$ cat src/rtl/fft_frame_collector.sv
// Ping-pong frame collector in front of the sequential FFT.
// One bank fills from the sample stream while the other is held on frame_out until the FFT releases it.
module fft_frame_collector #(
    parameter int WIDTH   = 32,
    parameter int SAMPLES = 16
) (
    input  logic             clk,
    input  logic             rst,
    input  logic             in_valid,
    output logic             in_ready,
    input  logic [WIDTH-1:0] in_data,
    input  logic             in_last,
    output logic [WIDTH-1:0] frame_out [SAMPLES],
    output logic             frame_valid,
    output logic             frame_short,
    input  logic             frame_ready
);

    localparam int IDX_W = $clog2(SAMPLES);
    localparam logic [IDX_W-1:0] LAST_IDX = IDX_W'(SAMPLES - 1);

    typedef enum logic [1:0] {
        EMPTY,
        FILLING,
        FULL
    } bank_state_t;

    bank_state_t      bank_state [2];
    logic             bank_short [2];
    logic [WIDTH-1:0] bank_mem   [2][SAMPLES];
    logic             fill_sel;
    logic             pres_sel;
    logic [IDX_W-1:0] wr_idx;

    logic accept;
    logic rel_frame;
    logic close_frame;

    // Banks strictly alternate, so the fill bank is FULL only when both banks hold frames.
    assign in_ready    = !rst && (bank_state[fill_sel] != FULL);
    assign frame_valid = !rst && (bank_state[pres_sel] == FULL);
    assign frame_short = frame_valid && bank_short[pres_sel];

    assign accept      = in_valid && in_ready;
    assign rel_frame   = frame_valid && frame_ready;
    assign close_frame = accept && ((wr_idx == LAST_IDX) || in_last);

    always_comb begin
        for (int i = 0; i < SAMPLES; i++) begin
            frame_out[i] = bank_mem[pres_sel][i];
        end
    end

    always_ff @(posedge clk) begin
        if (rst) begin
            // NOTE: the sample storage is reset (and re-zeroed on release) on purpose: unwritten slots of a short frame must read 0.
            for (int b = 0; b < 2; b++) begin
                bank_state[b] <= EMPTY;
                bank_short[b] <= 1'b0;
                for (int i = 0; i < SAMPLES; i++) begin
                    bank_mem[b][i] <= '0;
                end
            end
            fill_sel <= 1'b0;
            pres_sel <= 1'b0;
            wr_idx   <= '0;
        end else begin
            if (accept) begin
                bank_mem[fill_sel][wr_idx] <= in_data;
                if (close_frame) begin
                    bank_state[fill_sel] <= FULL;
                    bank_short[fill_sel] <= (wr_idx != LAST_IDX);
                    wr_idx               <= '0;
                    fill_sel             <= !fill_sel;
                end else begin
                    bank_state[fill_sel] <= FILLING;
                    wr_idx               <= wr_idx + 1'b1;
                end
            end
            // A released bank is FULL, hence never the bank being written this cycle.
            if (rel_frame) begin
                for (int i = 0; i < SAMPLES; i++) begin
                    bank_mem[pres_sel][i] <= '0;
                end
                bank_state[pres_sel] <= EMPTY;
                bank_short[pres_sel] <= 1'b0;
                pres_sel             <= !pres_sel;
            end
        end
    end

endmodule

$ cat config.mk
export PLATFORM = asap7
export DESIGN_NAME = fft_frame_collector
export DESIGN_NICKNAME = d
export VERILOG_FILES = /design/src/rtl/fft_frame_collector.sv
export SDC_FILE = /design/constraint.sdc
export NUM_CORES = 2
export LEC_CHECK = 0
export BUFFER_PORTS_ARGS = -buffer_cell BUFx2_ASAP7_75t_R
export CAP_MARGIN = 15
export CELL_PAD_IN_SITES_DETAIL_PLACEMENT = 1
export CELL_PAD_IN_SITES_GLOBAL_PLACEMENT = 2
export CORE_MARGIN = 2
export CORE_UTILIZATION = 25
export CORNER = TC
export CTS_CLUSTER_SIZE = 28
export DETAILED_ROUTE_END_ITERATION = 16
export GPL_TIMING_DRIVEN = 0
export MAX_ROUTING_LAYER = M5
export PLACE_DENSITY_LB_ADDON = 0.1
export SYNTH_ARGS = -nofsm -noshare
export SYNTH_HDL_FRONTEND = slang
export SYNTH_SLANG_ARGS = --single-unit
$ cat constraint.sdc
# times in ps, capacitances in fF
create_clock -name clk -period 590 [get_ports clk]
set_input_delay 88.5 -clock clk [delete_from_list [all_inputs] [get_ports clk]]
set_output_delay 88.5 -clock clk [all_outputs]
set_load 3 [all_outputs]
==> impl_metrics.csv <==
group,metric,value,unit
run_status,run_status,"completed",
detailed_routing,avgViaCountPerCell,8.83,
synthesis,synth-async-reset-ratio,0,%
layout,syn_to_final_growth,12.3,%
placement,place_inst,6807,
placement,gp_congestion,0.651,
worst_setup_path,worstPathCellList,"BUFx6f, INVx2, BUFx2, BUFx3, BUFx2, AOI21x1, BUFx2",
synthesis,synth_largest_area_cell,"DFFHQNx1",
grt,grt-ovfl-total,0,
flow_run,drv_cap,0,
synthesis,synth_cell_types,32,
timing,relSlewSlack,41.0,%
detailed_routing,firstDrtPassIters,5,
detailed_routing,postRouteAntennaNets,0,
timing,hold_viol,0,
worst_setup_path,max_stage_delay,67,ps
grt,grtUsagem2,27.8,%
worst_setup_path,start_kind,"flop",
floorplanning,fp.dieW,59.5,µm
cts,cts_setup_buffers,0,
floorplanning,row_count,204,
cts,cts_sinks,1038,
cts,ctsRootBufferMaster,"BUFx16f",
detailed_routing,routed_wl,36.8,mm
grt,grt_pass1_vias,52574,
synthesis,synth.area.top_cells,"DFFHQNx1 39%, AOI21x1 11%, NAND2x1 5.9%",
power_and_ir_drop,clkPwrFrac,43.4,%
cts,clock_latency,105,ps
detailed_routing,wl_per_cell,5.30,µm
grt,grt.m3_usage,24.2,%
synthesis,yosys_warnings,1,
worst_setup_path,cp_slowest_cell,"BUFx2",
detailed_routing,via_count,61174,
timing,timing.fmax,1.80,GHz
grt,grt_busiest_layer,"M2",
floorplanning,initial_core_util,25.2,%
detailed_routing,post-route-drc-count,0,
timing,fin_ws,34.2,ps
cts,ctsResizeCount,1,
layout,layout.nets,6301,
timing,finalMaxSlewViolations,0,
grt,m4_usage,3.51,%
detailed_routing,dr.first_iter.drc_count,913,
cts,cts_buffers,69,
timing,period_share,94.2,%
worst_setup_path,arrival,467,ps
timing,grt_setup_unrepaired,"false",
cts,hold_buffers,0,
timing,skew,14.8,ps
timing,worstMarginPinSlew,189,ps
timing,hold_ws,35.9,ps
cts,cts_tree,"built",
grt,grt_max_degree,22,
cts,cts_buffer_depth,3,
timing,tns,0,ps
layout,layout.cells.non_filler,6931,
synthesis,synth-main-ff-cell,"DFFHQNx1",
synthesis,synth.top_cell.area_share,39.3,%
power_and_ir_drop,p_per_area,6030,nW/µm²
synthesis,syn_avg_cell_area,0.136,µm²
layout,final_cell_mix,"1,131 x BUFx2, 1,038 x DFFHQNx1, 741 x AOI21x1, 518 x NAND2x1, 463 x AND2x2",
layout,antennaDiodeCount,0,
synthesis,ys_seq_area_share,39.3,%
synthesis,netlist_area,769,µm²
placement,place_hpwl,26.5,mm
placement,place_ws,115,ps
floorplanning,pin_count,552,
grt,track_usage,15.5,%
synthesis,ys_ff_latch,1038,
cts,htreeDepth,3,
detailed_routing,m2_length,15.5,mm
power_and_ir_drop,vdd_drop_max,3.01,mV
power_and_ir_drop,power_frac_seq,43.4,%
detailed_routing,route.m3.wl,17.5,mm
worst_hold_path,hp-class,"in2reg",
floorplanning,die_y,59.5,µm
timing,fin_crit,556,ps
floorplanning,core-area,3050,µm²
power_and_ir_drop,combPwrFrac,13.2,%
floorplanning,die-area,3540,µm²
worst_setup_path,path_class,"reg2out",
worst_setup_path,required,501,ps
power_and_ir_drop,sw_frac_of_total,26.6,%
layout,drive_gt1_share,37.5,%
power_and_ir_drop,p_int,3.82,mW
power_and_ir_drop,power.leakage,896,nW
layout,final_common_cell,"BUFx2",
timing,setup-violations-final,0,
detailed_routing,m4_length,2.55,mm
placement,port_buffers,519,
cts,path_clk_slew,17,ps
power_and_ir_drop,power_switching,1.39,mW
grt,grt_first_pass_wirelength,47.0,mm
worst_setup_path,path_common_cell,"BUFx2",
layout,fin_util,28.3,%
worst_setup_path,endpoint_kind,"output pin",
synthesis,syn_inst,5674,
synthesis,synth_nets,5711,
worst_setup_path,crit_fanout,10,
[worst paths after layout]
kind / start / to / slack, ps / cells past startpoint
worst max-delay path: flop / frame_out[287] / 34 / 7
worst min-delay path: in_last / bank_state[0][0] / 36 / 4
worst max register to register: flop / bank_mem[1][207] / 108 / 8
worst min register to register: bank_mem[0][506] / bank_mem[0][506] / 64 / 2
[flip-flops by register name (all words and copies together) (netlist names), named ones only]
signal      flops
bank_short      2
bank_mem     1024
fill_sel        1
wr_idx          4
bank_state      4
pres_sel        1
[logic make-up after synthesis]
kind of cell	share of synthesized area [%]
flops	39.3
simple gates	23.1
compound gates	29.6
xor+xnor	0.0417
buf+inv	8.01
[area by class of cell]
class	instances	area [µm²]
buffer	682	56.8
clock buffer	110	36.7
clock inverter	14	1.87
fill	15600	2190
inverter	111	4.87
multi-input combinational	3843	405
sequential	1038	303
tap	614	17.9
timing repair buffer	519	37.8
[per-layer routing]
| metal | share of wire [%] | up-vias |
|---|---|---|
| M7 | 0 | - |
| M6 | 0 | 0 |
| M5 | 3.1 | 0 |
| M4 | 6.9 | 568 |
| M3 | 48 | 2944 |
| M2 | 42 | 36634 |
| M1 | - | 21028 |
[worst max-delay path, delay by kind of cell (launching register included)]
family | cells | cell delay, ps
flip-flops | 1 | 53
AO/OA/AOI/OAI | 1 | 32
buffers and inverters | 6 | 236
[power by group through the flow]
stage	Clock (mW)	Sequential [mW]	Combinational, mW
after floorplan	0	2.32	0.466
after global placement	0	2.33	0.689
after detailed placement	0	2.33	0.689
after CTS	2.28	2.26	0.691
after global routing	2.34	2.26	0.714
final	2.26	2.26	0.685
[per-stage QoR]
stage               cell area, µm²  power [mW]
floorplan                      769        2.79
global placement               825        3.02
detailed placement             825        3.02
CTS                            864        5.23
global route                   864        5.32
finish                         864        5.21
[Yosys cell counts (38+ instances only)]
master    instances
OAI21x1         288
AOI21x1         741
OA211x2         203
AOI211x1        225
BUFx2           603
BUFx3            42
AND3x1          242
OR4x1           258
OA21x2          328
AND2x2          463
OR3x1           360
DFFHQNx1       1038
AND4x1           38
AO21x1          101
INVx1           110
NAND2x1         518
No activity file was read; power rests on OpenSTA's default activity.
